The PDK used here is IHP SG13G2 with a modified .lib file: the timing, capacitance and power values were changed, while the .lef, .gds and wire RC files are unchanged. All results below are for the modified .lib, and differ from what the original PDK gives.

### src/rtl/wb_resp_regs.sv
// Wishbone classic-cycle responder: four byte registers, TX/RX FIFOs, programmable wait states.
// Optional level interrupt (CSR[6] IE, irq_o) compiled in when WB_RESP_IRQ_EN is defined.
module wb_resp_regs #(
  parameter int ADDR_WIDTH = 2,
  parameter int DATA_WIDTH = 8,
  parameter int FIFO_DEPTH = 4
) (
  input  logic                  clk_i,
  input  logic                  rst_i,
  input  logic                  cyc_i,
  input  logic                  stb_i,
  input  logic                  we_i,
  input  logic [ADDR_WIDTH-1:0] adr_i,
  input  logic [DATA_WIDTH-1:0] dat_i,
  output logic                  ack_o,
  output logic [DATA_WIDTH-1:0] dat_o,
  output logic                  irq_o,
  input  logic                  tx_pop_i,
  output logic [DATA_WIDTH-1:0] tx_data_o,
  output logic                  tx_valid_o,
  input  logic                  rx_push_i,
  input  logic [DATA_WIDTH-1:0] rx_data_i,
  output logic                  rx_ready_o
);
  localparam int PW = $clog2(FIFO_DEPTH);
  localparam int CW = PW + 1;

  typedef enum logic [1:0] {S_IDLE, S_WAIT, S_ACK} state_t;

  state_t                r_state;
  logic [3:0]            r_cnt;
  logic                  r_ack;
  logic [DATA_WIDTH-1:0] r_dat;
  logic                  r_en;
  logic [3:0]            r_wait;
  logic                  r_ovf, r_udf;
  logic [DATA_WIDTH-1:0] r_tx_mem [FIFO_DEPTH];
  logic [DATA_WIDTH-1:0] r_rx_mem [FIFO_DEPTH];
  logic [PW-1:0]         r_tx_rptr, r_tx_wptr, r_rx_rptr, r_rx_wptr;
  logic [CW-1:0]         r_tx_cnt, r_rx_cnt;

  logic                  w_req, w_go, w_ie;
  logic [1:0]            w_adr;
  logic                  w_tx_full, w_tx_empty, w_rx_full, w_rx_empty;
  logic                  w_data_acc, w_tx_try, w_tx_push, w_tx_pop;
  logic                  w_rx_try, w_rx_pop, w_rx_push;
  logic                  w_ovf_set, w_udf_set;
  logic [DATA_WIDTH-1:0] w_rdata;

  assign w_req      = cyc_i & stb_i;
  assign w_adr      = adr_i[1:0];
  // Side effects happen on the edge that moves the FSM into ACK.
  assign w_go       = w_req & (((r_state == S_IDLE) && (r_wait == 4'd0)) ||
                               ((r_state == S_WAIT) && (r_cnt == 4'd1)));

  assign w_tx_full  = (r_tx_cnt == CW'(FIFO_DEPTH));
  assign w_tx_empty = (r_tx_cnt == '0);
  assign w_rx_full  = (r_rx_cnt == CW'(FIFO_DEPTH));
  assign w_rx_empty = (r_rx_cnt == '0);

  assign w_data_acc = w_go & (w_adr == 2'd1) & r_en;
  assign w_tx_pop   = tx_pop_i & ~w_tx_empty;
  assign w_tx_try   = w_data_acc & we_i;
  assign w_tx_push  = w_tx_try & (~w_tx_full | w_tx_pop);
  assign w_rx_try   = w_data_acc & ~we_i;
  assign w_rx_pop   = w_rx_try & ~w_rx_empty;
  assign w_rx_push  = rx_push_i & (~w_rx_full | w_rx_pop);
  assign w_ovf_set  = (w_tx_try & ~w_tx_push) | (rx_push_i & ~w_rx_push);
  assign w_udf_set  = w_rx_try & w_rx_empty;

  always_comb begin
    w_rdata = '0;
    case (w_adr)
      2'd0:    w_rdata = DATA_WIDTH'({r_en, w_ie, w_tx_full, w_rx_empty, 4'b0000});
      2'd1:    if (r_en && !w_rx_empty) w_rdata = r_rx_mem[r_rx_rptr];
      2'd2:    w_rdata = DATA_WIDTH'({4'b0000, r_wait});
      default: w_rdata = DATA_WIDTH'({6'b000000, r_udf, r_ovf});
    endcase
  end

  always_ff @(posedge clk_i or posedge rst_i) begin
    if (rst_i) begin
      r_state <= S_IDLE;
      r_cnt   <= '0;
      r_ack   <= 1'b0;
      r_dat   <= '0;
    end else begin
      r_ack <= 1'b0;
      if (w_go) r_dat <= we_i ? '0 : w_rdata;
      case (r_state)
        S_IDLE: if (w_req) begin
          r_cnt   <= r_wait;
          r_state <= (r_wait == 4'd0) ? S_ACK : S_WAIT;
        end
        S_WAIT: begin
          if (!w_req)              r_state <= S_IDLE;
          else if (r_cnt == 4'd1)  r_state <= S_ACK;
          else                     r_cnt   <= r_cnt - 4'd1;
        end
        default: begin
          r_ack   <= 1'b1;
          r_state <= S_IDLE;
        end
      endcase
    end
  end

  always_ff @(posedge clk_i or posedge rst_i) begin
    if (rst_i) begin
      r_en      <= 1'b0;
      r_wait    <= '0;
      r_ovf     <= 1'b0;
      r_udf     <= 1'b0;
      r_tx_rptr <= '0;
      r_tx_wptr <= '0;
      r_tx_cnt  <= '0;
      r_rx_rptr <= '0;
      r_rx_wptr <= '0;
      r_rx_cnt  <= '0;
    end else begin
      if (w_go && we_i) begin
        case (w_adr)
          2'd0: r_en   <= dat_i[7];
          2'd2: r_wait <= dat_i[3:0];
          2'd3: begin
            if (dat_i[0]) r_ovf <= 1'b0;
            if (dat_i[1]) r_udf <= 1'b0;
          end
          default: ;
        endcase
      end
      // Sticky sets win over a same-edge clear.
      if (w_ovf_set) r_ovf <= 1'b1;
      if (w_udf_set) r_udf <= 1'b1;
      if (w_tx_push) r_tx_wptr <= r_tx_wptr + PW'(1);
      if (w_tx_pop)  r_tx_rptr <= r_tx_rptr + PW'(1);
      r_tx_cnt <= r_tx_cnt + CW'(w_tx_push) - CW'(w_tx_pop);
      if (w_rx_push) r_rx_wptr <= r_rx_wptr + PW'(1);
      if (w_rx_pop)  r_rx_rptr <= r_rx_rptr + PW'(1);
      r_rx_cnt <= r_rx_cnt + CW'(w_rx_push) - CW'(w_rx_pop);
    end
  end

  always_ff @(posedge clk_i) begin
    if (w_tx_push) r_tx_mem[r_tx_wptr] <= dat_i;
    if (w_rx_push) r_rx_mem[r_rx_wptr] <= rx_data_i;
  end

`ifdef WB_RESP_IRQ_EN
  logic r_ie, r_irq;
  always_ff @(posedge clk_i or posedge rst_i) begin
    if (rst_i) begin
      r_ie  <= 1'b0;
      r_irq <= 1'b0;
    end else begin
      if (w_go && we_i && (w_adr == 2'd0)) r_ie <= dat_i[6];
      r_irq <= r_ie & (~w_rx_empty | r_ovf | r_udf);
    end
  end
  assign w_ie  = r_ie;
  assign irq_o = r_irq;
`else
  assign w_ie  = 1'b0;
  assign irq_o = 1'b0;
`endif

  assign ack_o      = r_ack;
  assign dat_o      = r_dat;
  assign tx_valid_o = ~w_tx_empty;
  assign tx_data_o  = w_tx_empty ? '0 : r_tx_mem[r_tx_rptr];
  assign rx_ready_o = ~w_rx_full;
endmodule

### config.mk
export PLATFORM = ihp-sg13g2
export DESIGN_NAME = wb_resp_regs
export DESIGN_NICKNAME = d
export VERILOG_FILES = /design/src/rtl/wb_resp_regs.sv
export SDC_FILE = /design/constraint.sdc
export NUM_CORES = 1
export LEC_CHECK = 0
export BUFFER_PORTS_ARGS = -buffer_cell sg13g2_buf_2
export CAP_MARGIN = 15
export CORE_MARGIN = 22
export CORE_UTILIZATION = 60
export DETAILED_ROUTE_END_ITERATION = 8
export LIB_FILES = /design/modified/sg13g2_stdcell_typ_1p20V_25C.lib
export PLACE_DENSITY = 0.83
export SETUP_SLACK_MARGIN = 0.4
export SLEW_MARGIN = 10
export SYNTH_ARGS = -nofsm -noshare
export SYNTH_HDL_FRONTEND = slang
export SYNTH_SLANG_ARGS = --single-unit
### constraint.sdc
create_clock -name clk_i -period 2.3 [get_ports clk_i]
set_input_delay 0.23 -clock clk_i [delete_from_list [all_inputs] [get_ports clk_i]]
set_output_delay 0.23 -clock clk_i [all_outputs]
set_load 0.05 [all_outputs]
### ihp-sg13g2_excerpts/config.mk
# From ihp-sg13g2/config.mk (excerpt)
# A value set with ?= is a default, which the design's own settings replace.
export DONT_USE_CELLS += \
sg13g2_lgcp_1 \
sg13g2_sighold \
sg13g2_slgcp_1 \
sg13g2_dfrbp_2
export IO_PLACER_V ?= Metal2
export IO_PLACER_H ?= Metal3
export CORE_MARGIN ?= 17.5
export PLACE_DENSITY ?= 0.65
export MIN_ROUTING_LAYER    ?= Metal2
export MAX_ROUTING_LAYER    ?= Metal5
### ihp-sg13g2_excerpts/tech.lef
# From ihp-sg13g2/lef/sg13g2_tech.lef (excerpt)
LAYER Metal2
  TYPE ROUTING ;
  DIRECTION VERTICAL ;
  PITCH 0.48 ;
  WIDTH 0.20 ;
END Metal2
LAYER Metal3
  TYPE ROUTING ;
  DIRECTION HORIZONTAL ;
  PITCH 0.42 ;
  WIDTH 0.20 ;
END Metal3
LAYER Metal4
  TYPE ROUTING ;
  DIRECTION VERTICAL ;
  PITCH 0.48 ;
  WIDTH 0.20 ;
END Metal4
LAYER Metal5
  TYPE ROUTING ;
  DIRECTION HORIZONTAL ;
  PITCH 0.42 ;
  WIDTH 0.20 ;
END Metal5
# From ihp-sg13g2/lef/sg13g2_stdcell.lef (excerpt)
SITE CoreSite
  CLASS CORE ;
  SIZE 0.48 BY 3.78 ;
END CoreSite
### ihp-sg13g2_excerpts/setRC.tcl
# From ihp-sg13g2/setRC.tcl (excerpt)
# kohm/um and pF/um, for estimates until the routed wires are extracted.
set_layer_rc -layer Metal2 -resistance 2.53519E-03 -capacitance 1.69121E-04
set_layer_rc -layer Metal3 -resistance 1.54329E-03 -capacitance 1.82832E-04
set_layer_rc -layer Metal4 -resistance 6.31424E-04 -capacitance 1.66454E-04
set_layer_rc -layer Metal5 -resistance 6.84051E-04 -capacitance 8.57431E-05
set_wire_rc -signal -resistance 2.07259E-03 -capacitance 1.73072E-04
set_wire_rc -clock -resistance 2.48603E-03 -capacitance 1.44812E-04
### ihp-sg13g2_excerpts/modified/cells.lib
/* modified .lib: these are not the original PDK's values */
/* Excerpt of the modified library that the flow read. It holds, for a selection of cell families,
   the type with the most total area after synthesis of run 1. Some cells of the worst setup path
   after layout of run 1 are included. Some of that path's arcs have their delay table, with only
   the index points near the path's slews and loads. Where several tables fit an arc's edges, the
   slowest sets its delay; tables that set no delay on this path are left out. Further tables are
   examples, with their first few index points only. Everything else is left out. */
/* /design/modified/sg13g2_stdcell_typ_1p20V_25C.lib (modified) */
library (sg13g2_stdcell_typ_1p20V_25C) {
  delay_model : table_lookup;
  capacitive_load_unit (1,pf);
  leakage_power_unit : "1pW";
  time_unit : "1ns";
  voltage_unit : "1V";
  nom_voltage : 1.2;
  power_lut_template (POWER_7x7ds1) {
    variable_1 : input_transition_time;
    variable_2 : total_output_net_capacitance;
  }
  lu_table_template (TIMING_DELAY_7x7ds1) {
    variable_1 : input_net_transition;
    variable_2 : total_output_net_capacitance;
  }
  power_lut_template (passive_POWER_7x1ds1) {
    variable_1 : input_transition_time;
  }
  cell (sg13g2_a22oi_1) {
    area : 10.8486;
    cell_leakage_power : 326.333;
    pin (Y) {
      direction : "output";
      function : "!((A1*A2)+(B1*B2))";
      timing () {
        related_pin : "A1";
        timing_sense : negative_unate;
        timing_type : combinational;
        cell_rise (TIMING_DELAY_7x7ds1) {
          index_1 ("0.0186, 0.0966, 0.174");
          index_2 ("0.001, 0.0234, 0.039");
          values ( \
            "0.0486678, 0.166995, 0.248167", \
            "0.0738252, 0.19697, 0.278478", \
            "0.0887855, 0.221921, 0.304158" \
          );
        }
      }
    }
    pin (A1) {
      direction : "input";
      capacitance : 0.00276221;
    }
    pin (A2) {
      direction : "input";
      capacitance : 0.00275516;
    }
    pin (B1) {
      direction : "input";
      capacitance : 0.0027037;
    }
    pin (B2) {
      direction : "input";
      capacitance : 0.0026837;
    }
  }
  cell (sg13g2_and4_1) {
    area : 14.5152;
    cell_leakage_power : 229.383;
    pin (X) {
      direction : "output";
      function : "(A*B*C*D)";
      timing () {
        related_pin : "C";
        timing_sense : positive_unate;
        timing_type : combinational;
        cell_rise (TIMING_DELAY_7x7ds1) {
          index_1 ("0.174, 0.3294");
          index_2 ("0.001, 0.0234");
          values ( \
            "0.241229, 0.351277", \
            "0.28539, 0.399543" \
          );
        }
      }
    }
    pin (A) {
      direction : "input";
      capacitance : 0.00236977;
    }
    pin (B) {
      direction : "input";
      capacitance : 0.00249579;
    }
    pin (C) {
      direction : "input";
      capacitance : 0.00249119;
    }
    pin (D) {
      direction : "input";
      capacitance : 0.00249915;
    }
  }
  cell (sg13g2_buf_1) {
    area : 7.2576;
    cell_leakage_power : 165.475;
    pin (X) {
      direction : "output";
      function : "A";
      timing () {
        related_pin : "A";
        timing_sense : positive_unate;
        timing_type : combinational;
        cell_rise (TIMING_DELAY_7x7ds1) {
          index_1 ("0.0186, 0.0966");
          index_2 ("0.001, 0.0234");
          values ( \
            "0.0621261, 0.144144", \
            "0.103718, 0.186535" \
          );
        }
      }
    }
    pin (A) {
      direction : "input";
      capacitance : 0.00194652;
    }
  }
  cell (sg13g2_dfrbpq_1) {
    area : 48.9888;
    cell_leakage_power : 847.457;
    pin (Q) {
      direction : "output";
      function : "IQ";
      timing () {
        related_pin : "CLK";
        timing_sense : non_unate;
        timing_type : rising_edge;
        cell_fall (TIMING_DELAY_7x7ds1) {
          index_1 ("0.0186, 0.0966");
          index_2 ("0.001, 0.0234");
          values ( \
            "0.132685, 0.179841", \
            "0.165029, 0.212294" \
          );
        }
      }
    }
    pin (CLK) {
      direction : "input";
      capacitance : 0.00279738;
      internal_power () {
        rise_power (passive_POWER_7x1ds1) {
          index_1 ("0.0186, 0.0966, 0.174");
          values ( \
            "0.00983165, 0.00948784, 0.00951134" \
          );
        }
      }
    }
    pin (D) {
      direction : "input";
      capacitance : 0.00143382;
    }
    pin (RESET_B) {
      direction : "input";
      capacitance : 0.00513753;
    }
    ff (IQ,IQN) {
      clear : "RESET_B'";
      clocked_on : "CLK";
      next_state : "D";
    }
  }
  cell (sg13g2_inv_1) {
    area : 5.4432;
    cell_leakage_power : 156.248;
    pin (Y) {
      direction : "output";
      function : "!(A)";
      timing () {
        related_pin : "A";
        timing_sense : negative_unate;
        timing_type : combinational;
        cell_rise (TIMING_DELAY_7x7ds1) {
          index_1 ("0.0186, 0.0966, 0.174");
          index_2 ("0.001, 0.0234, 0.039");
          values ( \
            "0.0199478, 0.08235, 0.124293", \
            "0.0386384, 0.123558, 0.167172", \
            "0.0479755, 0.156199, 0.2049" \
          );
        }
      }
    }
    pin (A) {
      direction : "input";
      capacitance : 0.00209324;
    }
  }
  cell (sg13g2_mux2_1) {
    area : 18.144;
    cell_leakage_power : 615.847;
    pin (X) {
      direction : "output";
      function : "(!S*A0)+(S*A1)";
      timing () {
        related_pin : "S";
        timing_sense : negative_unate;
        timing_type : combinational;
        when : "(A0 * !A1)";
        cell_rise (TIMING_DELAY_7x7ds1) {
          index_1 ("0.3294, 0.6408, 1.263");
          index_2 ("0.001, 0.0234");
          values ( \
            "0.183051, 0.246884", \
            "0.220447, 0.284499", \
            "0.268064, 0.332597" \
          );
        }
      }
      internal_power () {
        related_pin : "S";
        rise_power (POWER_7x7ds1) {
          index_1 ("0.0186, 0.0966, 0.174");
          index_2 ("0.001, 0.0234, 0.039");
          values ( \
            "0.010166, 0.0105923, 0.0106231", \
            "0.0100637, 0.0104683, 0.0105337", \
            "0.0100287, 0.0103541, 0.0104231" \
          );
        }
      }
    }
    pin (A0) {
      direction : "input";
      capacitance : 0.00233566;
    }
    pin (A1) {
      direction : "input";
      capacitance : 0.00242307;
    }
    pin (S) {
      direction : "input";
      capacitance : 0.00424226;
    }
  }
  cell (sg13g2_nand2_1) {
    area : 7.2576;
    cell_leakage_power : 212.051;
    pin (Y) {
      direction : "output";
      function : "!(A*B)";
    }
    pin (A) {
      direction : "input";
      capacitance : 0.00297251;
    }
    pin (B) {
      direction : "input";
      capacitance : 0.00306746;
    }
  }
  cell (sg13g2_nand4_1) {
    area : 10.8864;
    pin (Y) {
      direction : "output";
      function : "!(A*B*C*D)";
      timing () {
        related_pin : "D";
        timing_sense : negative_unate;
        timing_type : combinational;
        cell_fall (TIMING_DELAY_7x7ds1) {
          index_1 ("0.0186, 0.0966");
          index_2 ("0.0648, 0.108");
          values ( \
            "0.421577, 0.665473", \
            "0.443374, 0.687159" \
          );
        }
      }
    }
    pin (A) {
      direction : "input";
      capacitance : 0.00295716;
    }
    pin (B) {
      direction : "input";
      capacitance : 0.00310065;
    }
    pin (C) {
      direction : "input";
      capacitance : 0.00311994;
    }
    pin (D) {
      direction : "input";
      capacitance : 0.00308932;
    }
  }
  cell (sg13g2_nor2_1) {
    area : 7.2576;
    cell_leakage_power : 178.286;
    pin (Y) {
      direction : "output";
      function : "!(A+B)";
    }
    pin (A) {
      direction : "input";
      capacitance : 0.00231092;
    }
    pin (B) {
      direction : "input";
      capacitance : 0.00221849;
    }
  }
  cell (sg13g2_nor4_2) {
    area : 21.7728;
    pin (Y) {
      direction : "output";
      function : "!(A+B+C+D)";
      timing () {
        related_pin : "A";
        timing_sense : negative_unate;
        timing_type : combinational;
        cell_rise (TIMING_DELAY_7x7ds1) {
          index_1 ("0.0186, 0.0966");
          index_2 ("0.001, 0.0468, 0.078");
          values ( \
            "0.133445, 0.463337, 0.684593", \
            "0.163992, 0.494544, 0.716594" \
          );
        }
      }
    }
    pin (A) {
      direction : "input";
      capacitance : 0.00437675;
    }
    pin (B) {
      direction : "input";
      capacitance : 0.00434504;
    }
    pin (C) {
      direction : "input";
      capacitance : 0.00431077;
    }
    pin (D) {
      direction : "input";
      capacitance : 0.00420582;
    }
  }
  cell (sg13g2_o21ai_1) {
    area : 9.072;
    cell_leakage_power : 210.222;
    pin (Y) {
      direction : "output";
      function : "!((A1+A2)*B1)";
      timing () {
        related_pin : "A1";
        timing_sense : negative_unate;
        timing_type : combinational;
        cell_fall (TIMING_DELAY_7x7ds1) {
          index_1 ("0.0966, 0.174");
          index_2 ("0.0234, 0.039");
          values ( \
            "0.185383, 0.253822", \
            "0.216613, 0.287756" \
          );
        }
      }
      internal_power () {
        related_pin : "B1";
        rise_power (POWER_7x7ds1) {
          index_1 ("0.0186, 0.0966, 0.174");
          index_2 ("0.001, 0.0234, 0.039");
          values ( \
            "0.00126008, 0.0016422, 0.00163653", \
            "0.00114597, 0.00146658, 0.00149558", \
            "0.00125629, 0.00135895, 0.00146041" \
          );
        }
      }
    }
    pin (A1) {
      direction : "input";
      capacitance : 0.00252866;
    }
    pin (A2) {
      direction : "input";
      capacitance : 0.00250545;
    }
    pin (B1) {
      direction : "input";
      capacitance : 0.00240722;
    }
  }
  cell (sg13g2_or2_1) {
    area : 9.072;
    cell_leakage_power : 207.96;
    pin (X) {
      direction : "output";
      function : "(A+B)";
      timing () {
        related_pin : "A";
        timing_sense : positive_unate;
        timing_type : combinational;
        cell_rise (TIMING_DELAY_7x7ds1) {
          index_1 ("0.0186, 0.0966, 0.174");
          index_2 ("0.001, 0.0234");
          values ( \
            "0.0535484, 0.116224", \
            "0.0888539, 0.152027", \
            "0.111622, 0.175621" \
          );
        }
      }
    }
    pin (A) {
      direction : "input";
      capacitance : 0.00222187;
    }
    pin (B) {
      direction : "input";
      capacitance : 0.00206741;
    }
  }
  cell (sg13g2_tiehi) {
    area : 7.2576;
    cell_leakage_power : 166.069;
    pin (L_HI) {
      direction : "output";
      function : "1";
    }
  }
  cell (sg13g2_xnor2_1) {
    area : 14.5152;
    cell_leakage_power : 319.418;
    pin (Y) {
      direction : "output";
      function : "!(A^B)";
      timing () {
        related_pin : "A";
        timing_sense : non_unate;
        timing_type : combinational;
        cell_rise (TIMING_DELAY_7x7ds1) {
          index_1 ("0.0186, 0.0966, 0.174");
          index_2 ("0.001, 0.0234");
          values ( \
            "0.0669072, 0.22929", \
            "0.100783, 0.268857", \
            "0.121828, 0.303031" \
          );
        }
      }
    }
    pin (A) {
      direction : "input";
      capacitance : 0.00432878;
    }
    pin (B) {
      direction : "input";
      capacitance : 0.003918;
    }
  }
}
Results with the modified .lib:
Use of the excerpt's cells after synthesis of run 1
Cells by type: dfrbpq_1 (count 100, total area 4898.9 sq um); mux2_1 (count 74, total area 1342.7 sq um); o21ai_1 (count 18, total area 163.3 sq um); nor2_1 (count 20, total area 145.2 sq um); xnor2_1 (count 10, total area 145.2 sq um); buf_1 (count 18, total area 130.6 sq um); a22oi_1 (count 12, total area 130.2 sq um); nand2_1 (count 15, total area 108.9 sq um); inv_1 (count 15, total area 81.6 sq um); and4_1 (count 5, total area 72.6 sq um); nor4_2 (count 3, total area 65.3 sq um); or2_1 (count 5, total area 45.4 sq um); nand4_1 (count 4, total area 43.5 sq um); tiehi (count 1, total area 7.3 sq um); other types (22) (count 93, total area 1435.2 sq um); total (count 393, total area 8815.7 sq um).

Worst setup path after layout of run 1, arc by arc
Loads are pin plus wire capacitance. Wire resistance can move a delay away from a plain table lookup.

Kind: reg-to-reg. Clock arrival at the launching flip-flop: 0.4158 ns.

Arcs: dfrbpq_1 (arc CLK to Q, transitions rise to fall, input wire delay 0.0000 ns, slew at the input 0.0483 ns, fanout 4, output load 0.0168 pF, cell delay 0.1783 ns); nor4_2 (arc A to Y, transitions fall to rise, input wire delay 0.0000 ns, slew at the input 0.0512 ns, fanout 3, output load 0.0125 pF, cell delay 0.2293 ns); and4_1 (arc C to X, transitions rise to rise, input wire delay 0.0001 ns, slew at the input 0.1953 ns, fanout 3, output load 0.0143 pF, cell delay 0.3128 ns); o21ai_1 (arc A1 to Y, transitions rise to fall, input wire delay 0.0002 ns, slew at the input 0.1068 ns, fanout 6, output load 0.0304 pF, cell delay 0.2199 ns); nand2b_2 (arc B to Y, transitions fall to rise, input wire delay 0.0005 ns, slew at the input 0.2079 ns, fanout 7, output load 0.0273 pF, cell delay 0.0872 ns); nand4_1 (arc D to Y, transitions rise to fall, input wire delay 0.0002 ns, slew at the input 0.0719 ns, fanout 8, output load 0.0655 pF, cell delay 0.4396 ns); mux2_1 (arc S to X, transitions fall to rise, input wire delay 0.0010 ns, slew at the input 0.5196 ns, fanout 1, output load 0.0043 pF, cell delay 0.2154 ns).

Data arrival time: 2.1004 ns. Required time: 2.6095 ns. Setup slack: 0.5092 ns.

Results with the modified .lib:
==> metrics.yaml, run 1 <==
run_status: "finished with violations"
failed_checks: "max-fanout violations"
start_util_pct: 62.2
cp.arrival_ns: 2.10
synthToLayoutAreaGrowth_pct: 14.8
firstDrtPassIters: 4
numCtsBuffers: 17
synth-compound-area-share_pct: 4.79
placed_area_um2: 9430
path_clk_slew_ns: 0.05
routedWlPerCell_um: 27.6
grt_util_all_layers_pct: 7.27
grt-ovfl-total: 0
dieArea_um2: 27300
start_kind: "register"
place_inst: 479
grt_max_degree: 17
port_buffers: 43
place_ws_ns: 0.431
finalCritPeriodShare_pct: 77.9
design_area_um2: 10100
drt_iter0_drc: 133
ctsLongestPathBuffers: 2
endpoint_kind: "register"
syn_avg_cell_area_um2: 22.4
fin_crit_ns: 1.79
setup_viol: 0
crit_type: "register to register"
drv_fanout: 1
power_mw: 5.14
cts_htree_levels: 4
synthMuxAreaShare_pct: 22.1
tritoncts: "built"
taps: 0
antenna_left: 0
max-cap-violations: 0
drive_gt1_share_pct: 15.7
cts-root-buf: "buf_4"
hold_path.class: "primary input to register"
critical_path_required_ns: 2.61
whs_ns: 0.0369
antenna_found_initial: 0
fin_setup_tns_ns: 0
leakagePower_nw: 803
tightest_slew_ns: 0.520
multi_input_area_um2: 3480
cts_sinks: 100
ir_drop_mv: 5.78
synth-seq-cells: 100
grt_pass1_wl_um: 22100
synthXorXnorAreaFrac_pct: 1.81
setup_slack_ns: 0.509
rsz0062_at_grt: "false"
num_vias: 3214
antenna_cells: 0
wl_um: 14300
final_util_pct: 71.4
synth_comb_area_leader: "multiplexers"
hpwlAfterDp_um: 10900
core_um2: 14200
synth_seq_area_share_pct: 55.6
slew_viol_final: 0
fin_nets: 532
fillCellCount: 586
hold_violations: 0
postSynthCellCount: 393
die_w_um: 165
insertion_delay_ns: 0.42
final_common_cell: "dfrbpq_1"
die_y_um: 165
synth-simple-area-share_pct: 10.7
seqCellArea_um2: 4900
num_rows: 31
yosys_warnings: 1
gp_congestion: 0.474
crit_fanout: 8
p_per_area_nw_per_um2: 509
grt_pass1_vias: 3307
synth_area_um2: 8820
skew_ns: 0.00975
max_slew_margin_pct: 79.3
vias_per_cell: 6.22
io_pins: 45
finalNonFillerCells: 517
ys.flop_type: "dfrbpq_1"
drc: 0
layout_common_cells: "dfrbpq_1, mux2_1, tiehi, buf_2, nor2_1"
fmax_ghz: 0.558
synth_cell_types: 36
==> routing by layer <==
metal   vias up  track usage, %  wire length [um]
Metal1     1658               -                 -
Metal2     1496            18.5              7720
Metal3       60            11.4              6260
Metal4        0          0.0511               275
Metal5        -               0                 0
==> synth_stat cells, types with 7 or more instances <==
library cell,n,area (um^2)
nor3_1,12,109
nor2b_1,10,90.7
nor2_1,20,145
nand2_1,15,109
inv_1,15,81.6
buf_4,8,116
mux2_1,74,1340
buf_2,8,72.6
a22oi_1,12,130
o21ai_1,18,163
dfrbpq_1,100,4900
buf_1,18,131
mux4_1,16,610
xnor2_1,10,145
a21oi_1,7,63.5
==> final timing paths <==
check / from / endpoint / slack [ns] / depth (start not counted)
min in group asynchronous: rst_i / r_cnt[0] / 0.13 / 2
max in group asynchronous: rst_i / r_ovf / 1.48 / 4
hold / removal: rx_data_i[1] / r_rx_mem[1][1] / 0.04 / 2
hold reg to reg: r_state[1] / ack_o / 0.21 / 0
setup / recovery: r_wait[3] / r_rx_mem[1][5] / 0.51 / 6
setup reg to reg: r_wait[3] / r_rx_mem[1][5] / 0.51 / 6
==> where the power goes <==
part	internal [mW]	total [mW]	switching, mW
sequential	2.69	2.92	0.222
combinational	0.648	1.07	0.419
clock	0.742	1.16	0.417
total	4.09	5.14	1.06
==> cell families (layout without fill, tap and decap cells) <==
kind of cell / Yosys count / count (layout)
DFF: 100 / 100
and+or+nand+nor: 98 / 98
muxes: 90 / 90
buffers and inverters: 50 / 111
AOI/OAI and AO/OA: 42 / 42
xor gates and xnor gates: 11 / 11
other: 2 / 65
==> sequential cells by signal (all words and copies together) (netlist names) <==
signal     count
r_state        2
r_tx_cnt       3
r_rx_cnt       3
r_wait         4
r_tx_rptr      2
r_cnt          4
r_en           1
r_tx_mem      32
ack_o          1
r_rx_wptr      2
dat_o          8
r_udf          1
r_rx_rptr      2
r_ovf          1
r_rx_mem      32
r_tx_wptr      2
==> area by class of cell <==
cell class	instances	share of cell area, %
clock buffers	29	5.60
flip-flops and latches	100	48.4
tie cells	65	4.66
repair buffers	67	6.12
inverters	15	0.807
multi-input cells	241	34.4
==> worst max-delay path, cell delays in order, from the launching register on <==
cell and delay, ns:
dfrbpq_1 0.18, nor4_2 0.23, and4_1 0.31, o21ai_1 0.22, nand2b_2 0.09, nand4_1 0.44
mux2_1 0.22
==> what timing repair did <==
| action | 4_1_cts | 5_1_grt |
|---|---|---|
| hold endpoints to repair | 0 | 9 |
| gates resized for setup | 0 | 2 |
| setup buffers | 0 | 4 |
| setup endpoints to repair | 0 | 24 |
| hold buffers | 0 | 5 |
No activity file was read; power rests on OpenSTA's default activity.
==> run 2, diff against run 1 <==
--- a/config.mk
+++ b/config.mk
@@ -5,13 +5,14 @@
 export SDC_FILE = /design/constraint.sdc
 export NUM_CORES = 1
 export LEC_CHECK = 0
+export ABC_AREA = 1
 export BUFFER_PORTS_ARGS = -buffer_cell sg13g2_buf_2
 export CAP_MARGIN = 15
 export CORE_MARGIN = 22
-export CORE_UTILIZATION = 60
+export CORE_UTILIZATION = 59
 export DETAILED_ROUTE_END_ITERATION = 8
 export LIB_FILES = /design/modified/sg13g2_stdcell_typ_1p20V_25C.lib
-export PLACE_DENSITY = 0.83
+export PLACE_DENSITY = 0.82
 export SETUP_SLACK_MARGIN = 0.4
 export SLEW_MARGIN = 10
 export SYNTH_ARGS = -nofsm -noshare
==> constraint.sdc (replaced) <==
create_clock -name clk_i -period 1.82 [get_ports clk_i]
set_input_delay 0.182 -clock clk_i [delete_from_list [all_inputs] [get_ports clk_i]]
set_output_delay 0.182 -clock clk_i [all_outputs]
set_load 0.05 [all_outputs]
Results with the modified .lib:
==> run 2 against run 1 <==
Net effect:
- the flow still finishes with violations (max-fanout violations)
- final cell count grew 47%
- setup slack lost 0.050 ns
- power grew 42%
- clock-buffer cell count is the same
- die area grew 4.6%
- synthesized area grew 4.5%
- first-iteration DRC count grew 92%
- non-clock buffer count grew 22
- sequential power grew 27%
- largest power group unchanged
==> metrics.yaml, run 2 <==
cts-root-buf: "buf_4"
synth_area_um2: 9210  # +4.5%
finalCritPeriodShare_pct: 74.8
hold_path.class: "primary input to register"
syn_avg_cell_area_um2: 15.2  # -32%
start_kind: "register"
synth_top_cells_by_count: "nand2_1, o21ai_1, dfrbpq_1, inv_1, nand3_1"
layout_common_cells: "nand2_1, o21ai_1, dfrbpq_1, inv_1, tiehi"
numCtsBuffers: 17  # unchanged
cts_htree_levels: 4  # unchanged
antenna_cells: 0  # unchanged
antenna_found_initial: 0  # unchanged
min_path_cells: 3  # +1
power_mw: 7.32  # +42%
synth_top_cells_by_area: "dfrbpq_1, o21ai_1, nand2_1"
hold_violations: 0  # unchanged
vias_per_cell: 5.66  # -9.0%
skew_ns: 0.00696  # -0.00279 ns
ir_drop_mv: 13.4  # +130%
grt_util_all_layers_pct: 7.97  # +0.69 points
crit_type: "register to primary output"
num_rows: 32  # +3.2%
whs_endpoint: "r_rx_mem[0][1]"
synthToLayoutAreaGrowth_pct: 17.9
max_stage_delay_ns: 0.19  # -0.25 ns
fin_setup_tns_ns: 0  # unchanged
dieArea_um2: 28500  # +4.6%
insertion_delay_ns: 0.41  # about the same
fin_crit_ns: 1.36
leakagePower_nw: 804  # +0.16%
postSynthCellCount: 606  # +54%
grt_pass1_wl_um: 26400  # +20%
num_vias: 4311  # +34%
wl_um: 17100  # +20%
max_slew_margin_pct: 89.1  # +9.8 points
gp_congestion: 0.504  # +6.3%
antenna_left: 0  # unchanged
tritoncts: "built"
firstDrtPassIters: 5  # +1
worst_path_max_delay_cell: "dfrbpq_2"
drt-metal2-wl_um: 9190  # +19%
start_util_pct: 61.0  # -1.2 points
p_per_area_nw_per_um2: 674  # +32%
die_y_um: 169  # +2.3%
crit_fanout: 7  # -1
taps: 0  # unchanged
run_status: "finished with violations"
synth_top_area_share_pct: 53.2  # -2.4 points
design_area_um2: 10900  # +7.4%
hpwlAfterDp_um: 12600  # +15%
drv_fanout: 1  # unchanged
synth_cell_types: 29  # -19%
reg2reg_slack_ns: 0.50  # about the same
path_cells: "buf_8 -> buf_16 -> nand2b_1 -> nand2_1 -> o21ai_1 -> nand2_1 -> inv_2 -> buf_8"
r2r_start: "r_cnt[3]"
max-cap-violations: 0  # unchanged
drc: 0  # unchanged
slew_viol_final: 0  # unchanged
r2r_end: "r_tx_mem[1][3]"
place_ws_ns: 0.411  # -0.0194 ns
die_w_um: 169  # +2.3%
wl_metal3_um: 7070  # +13%
ctsLongestPathBuffers: 2  # unchanged
yosysMostFrequentCell: "nand2_1"
io_pins: 45  # unchanged
min_from: "rx_data_i[1]"
grt-ovfl-total: 0  # unchanged
grt_max_degree: 17  # unchanged
cp.arrival_ns: 1.18  # -0.92 ns
grt_pass1_vias: 4237  # +28%
endpoint_kind: "primary output"
setup_viol: 0  # unchanged
core_um2: 15100  # +6.5%
routedWlPerCell_um: 22.5  # -18%
failed_checks: "max-fanout violations"
placed_area_um2: 9910  # +5.1%
cts_sinks: 100  # unchanged
synth_top_cell_by_area: "dfrbpq_1"
fin_nets: 777  # +46%
path_clk_slew_ns: 0.05  # about the same
critical_path_required_ns: 1.64  # -0.97 ns
yosys_warnings: 1  # unchanged
rr_worst_depth: 10  # +4
ys.flop_type: "dfrbpq_1"
dr_wl_metal4_um: 872  # +220%
setup_slack_ns: 0.459  # -0.0503 ns
drive_gt1_share_pct: 15.1  # -0.58 points
drt_iter0_drc: 256  # +92%
rsz0062_at_grt: "true"
fmax_ghz: 0.735
synth-seq-cells: 100  # unchanged
synth_seq_area_share_pct: 53.2  # -2.4 points
tightest_slew_ns: 0.273  # -0.247 ns
port_buffers: 43  # unchanged
final_common_cell: "nand2_1"
-- run 2: worst max-delay path, delay by kind of cell (launching register included) --
kind	cells	cell delay, ns
AND/OR/NAND/NOR	3	0.11
AO/OA/AOI/OAI	1	0.13
flip-flops	1	0.19
buffers and inverters	4	0.35
-- run 2: metrics by stage --
stage / cells / utilization [%] / hold slack [ns]
after floorplan: 669 / - / 0.182
after global placement: 720 / 65.6 / 0.194
after detailed placement: 720 / 65.6 / 0.195
after CTS: 754 / 70.6 / 0.00585
after global routing: 762 / 72.0 / 0.00171
final: 762 / 72.0 / 0.0162
-- run 2: logic make-up (layout without fill, tap and decap cells) --
group,after synthesis,after routing,share of synthesized area (%)
AO/OA/AOI/OAI,130,130,13.1
XOR/XNOR,12,12,1.89
buffers and inverters,118,211,10.1
flip-flops,100,100,53.2
multiplexers,2,2,0.394
other,2,65,0.158
AND/OR/NAND/NOR,242,242,21.2
-- run 2: cell type report --
class / instances / area, um^2
Sequential cell: 100 / 4900
Fill cell: 705 / 4230
Multi-Input combinational cell: 386 / 3370
Timing Repair Buffer: 89 / 994
Tie cell: 65 / 472
Clock buffer: 29 / 566
Inverter: 93 / 557
-- run 2: worst max-delay path by stage --
| stage | start | endpoint | cells after the start |
|---|---|---|---|
| floorplan | adr_i[1] | r_rx_mem[2][0] | 13 |
| global placement | we_i | r_rx_mem[2][1] | 11 |
| detailed placement | we_i | r_rx_mem[0][6] | 11 |
| CTS | r_tx_rptr[1] | tx_data_o[5] | 7 |
| global route | r_tx_rptr[0] | tx_data_o[1] | 8 |
| finish | r_tx_rptr[0] | tx_data_o[2] | 8 |
-- run 2: where the power goes --
group	switching [mW]	total [mW]	internal, mW
clock network	0.540	1.48	0.938
logic	1.29	2.14	0.846
registers	0.268	3.70	3.43
-- run 2: repair_timing --
action,CTS,global route
hold buffers,5,0
setup buffers,0,8
resized for setup,21,22
setup endpoints to repair,8,25
hold endpoints to repair,10,0
pin swaps,0,9
-- run 2: metal layers --
layer / part of all wire (%) / vias to the layer above / global-route usage (%)
Metal5: 0.0058 / - / 0
Metal4: 5.1 / 2 / 0.0952
Metal3: 41 / 147 / 11.8
Metal2: 54 / 1929 / 21.1
Metal1: - / 2233 / -
==> run 3, diff against run 2 <==
--- a/config.mk
+++ b/config.mk
@@ -9,10 +9,10 @@
 export BUFFER_PORTS_ARGS = -buffer_cell sg13g2_buf_2
 export CAP_MARGIN = 15
 export CORE_MARGIN = 22
-export CORE_UTILIZATION = 59
+export CORE_UTILIZATION = 54
 export DETAILED_ROUTE_END_ITERATION = 8
 export LIB_FILES = /design/modified/sg13g2_stdcell_typ_1p20V_25C.lib
-export PLACE_DENSITY = 0.82
+export PLACE_DENSITY = 0.79
 export SETUP_SLACK_MARGIN = 0.4
 export SLEW_MARGIN = 10
 export SYNTH_ARGS = -nofsm -noshare
==> constraint.sdc (replaced) <==
create_clock -name clk_i -period 1.1 [get_ports clk_i]
set_input_delay 0.11 -clock clk_i [delete_from_list [all_inputs] [get_ports clk_i]]
set_output_delay 0.11 -clock clk_i [all_outputs]
set_load 0.05 [all_outputs]
Results with the modified .lib:
==> run 3 against run 2 <==
Net effect:
- the run ends with negative hold slack, max-fanout violations, negative setup slack unresolved
- power up 90%
- clock skew up 0.0016 ns
- non-clock buffer count up 101
- critical path type unchanged
- highest routed layer unchanged
==> metrics.yaml, run 3 (same netlist as run 2, synthesis figures left out) <==
leakagePower_nw: 844  # +4.9%
final_util_pct: 77.3  # +5.4 points
fin_nets: 878  # +13%
synthToLayoutAreaGrowth_pct: 40.3
ctsLongestPathBuffers: 2  # unchanged
drc: 0  # unchanged
antenna_found_initial: 0  # unchanged
start_kind: "register"
max-cap-violations: 0  # unchanged
antenna_left: 0  # unchanged
cp.arrival_ns: 1.31  # +0.13 ns
grt_util_all_layers_pct: 8.83  # +0.86 points
layout_common_cells: "o21ai_1, nand2_1, dfrbpq_1, buf_1, tiehi"
cts_sinks: 100  # unchanged
insertion_delay_ns: 0.42  # about the same
drt_iter0_drc: 422  # +65%
num_rows: 34  # +6.3%
grt_pass1_vias: 4624  # +9.1%
run_status: "finished with violations"
firstDrtPassIters: 5  # unchanged
wl_um: 22000  # +28%
cts-root-buf: "buf_4"
critical_path_required_ns: 0.99  # -0.65 ns
path_clk_slew_ns: 0.05  # about the same
grt-ovfl-total: 0  # unchanged
cts_htree_levels: 4  # unchanged
drt-metal2-wl_um: 12400  # +35%
hold_path.class: "primary input to register"
holdBufCountCts: 20  # +15
hold_violations: 2  # +2
dr_wl_metal4_um: 1970  # +130%
setup_viol: 101  # +101
dr.max_layer_used: "Metal5"
gp_congestion: 0.504  # -0.16%
io_pins: 45  # unchanged
setup_slack_ns: -0.315  # -0.774 ns
whs_ns: -0.0765  # -0.0927 ns
fin_crit_ns: 1.42
crit_fanout: 8  # +1
grt_pass1_wl_um: 30900  # +17%
rsz0062_at_grt: "true"
ir_drop_mv: 16.2  # +21%
numCtsBuffers: 17  # unchanged
crit_type: "register to primary output"
wl_metal3_um: 7580  # +7.2%
p_per_area_nw_per_um2: 1080  # +60%
hpwlAfterDp_um: 13000  # +3.2%
final_common_cell: "o21ai_1"
finalCritPeriodShare_pct: 129
vias_per_cell: 5.86  # +3.5%
drive_gt1_share_pct: 25.0  # +9.9 points
slew_viol_final: 0  # unchanged
fillCellCount: 617  # -12%
rr_worst_depth: 13  # +3
core_um2: 16700  # +11%
grt_max_degree: 17  # unchanged
port_buffers: 43  # unchanged
num_vias: 5055  # +17%
die_y_um: 175  # +3.3%
dieArea_um2: 30500  # +6.8%
antenna_cells: 0  # unchanged
die_w_um: 175  # +3.3%
drv_fanout: 1  # unchanged
routedWlPerCell_um: 25.4  # +13%
fmax_ghz: 0.707
min_path_cells: 3  # unchanged
taps: 0  # unchanged
tightest_slew_ns: 0.259  # -0.0138 ns
skew_ns: 0.00857  # +0.00161 ns
power_mw: 13.9  # +90%
start_util_pct: 55.1  # -5.9 points
endpoint_kind: "primary output"
failed_checks: "negative hold slack, max-fanout violations, negative setup slack"
tritoncts: "built"
max_slew_margin_pct: 89.7  # +0.55 points
[run 3: power by group]
group	internal, mW	switching [mW]
combinational	2.62	2.60
sequential	5.71	0.493
clock	1.55	0.941
[run 3: repair_timing]
| action | CTS | global route |
|---|---|---|
| pin swaps | 23 | 22 |
| resized for setup | 137 | 44 |
| endpoints found under the hold margin | 73 | 2 |
| setup buffers | 45 | 20 |
| endpoints found under the setup margin | 114 | 117 |
[run 3: path summary, 6_finish.rpt]
| check | from | end | slack [ns] |
|---|---|---|---|
| max in group asynchronous | rst_i | r_tx_rptr[1] | 0.81 |
| max | r_tx_rptr[0] | tx_data_o[6] | -0.32 |
| min in group asynchronous | rst_i | r_rx_cnt[0] | 0.15 |
| min | tx_pop_i | r_tx_rptr[0] | -0.08 |
| min reg2reg | r_state[1] | ack_o | 0.21 |
| max reg2reg | r_state[1] | r_tx_mem[2][3] | -0.21 |
[run 3: area by class of cell]
class / count / area (um^2) / share of cell area [%]
Sequential cell: 100 / 4930 / 38.2
Multi-Input combinational cell: 386 / 3460 / 26.8
Timing Repair Buffer: 190 / 2850 / 22.0
Inverter: 93 / 651 / 5.04
Clock buffer: 29 / 566 / 4.38
Tie cell: 65 / 472 / 3.65
[run 3: critical path: stages, from the launching register on]
cell,delay [ns]
dfrbpq_2,0.24
buf_8,0.14
o21ai_1,0.07
inv_1,0.05
o21ai_1,0.05
o21ai_1,0.07
nand2_1,0.12
inv_4,0.05
buf_16,0.10
[run 3: metal layers]
layer / vias to the layer above / global-route usage (%)
Metal1: 2452 / -
Metal2: 2313 / 25.5
Metal3: 286 / 11.2
Metal4: 4 / 0.357
Metal5: - / 0
[run 3: per-stage QoR]
stage               TNS (ns)  instances  instance area, um^2  hold slack (ns)  worst slack [ns]
floorplan                  0        669                 9930            0.182            0.0561
global placement      -0.199        749                10200            0.187           -0.0344
detailed placement     -2.93        749                10200            0.190            -0.114
CTS                    -2.47        843                12500          -0.0973            -0.214
global route          -18.07        863                12900          -0.0918            -0.409
finish                 -9.30        863                12900          -0.0765            -0.315
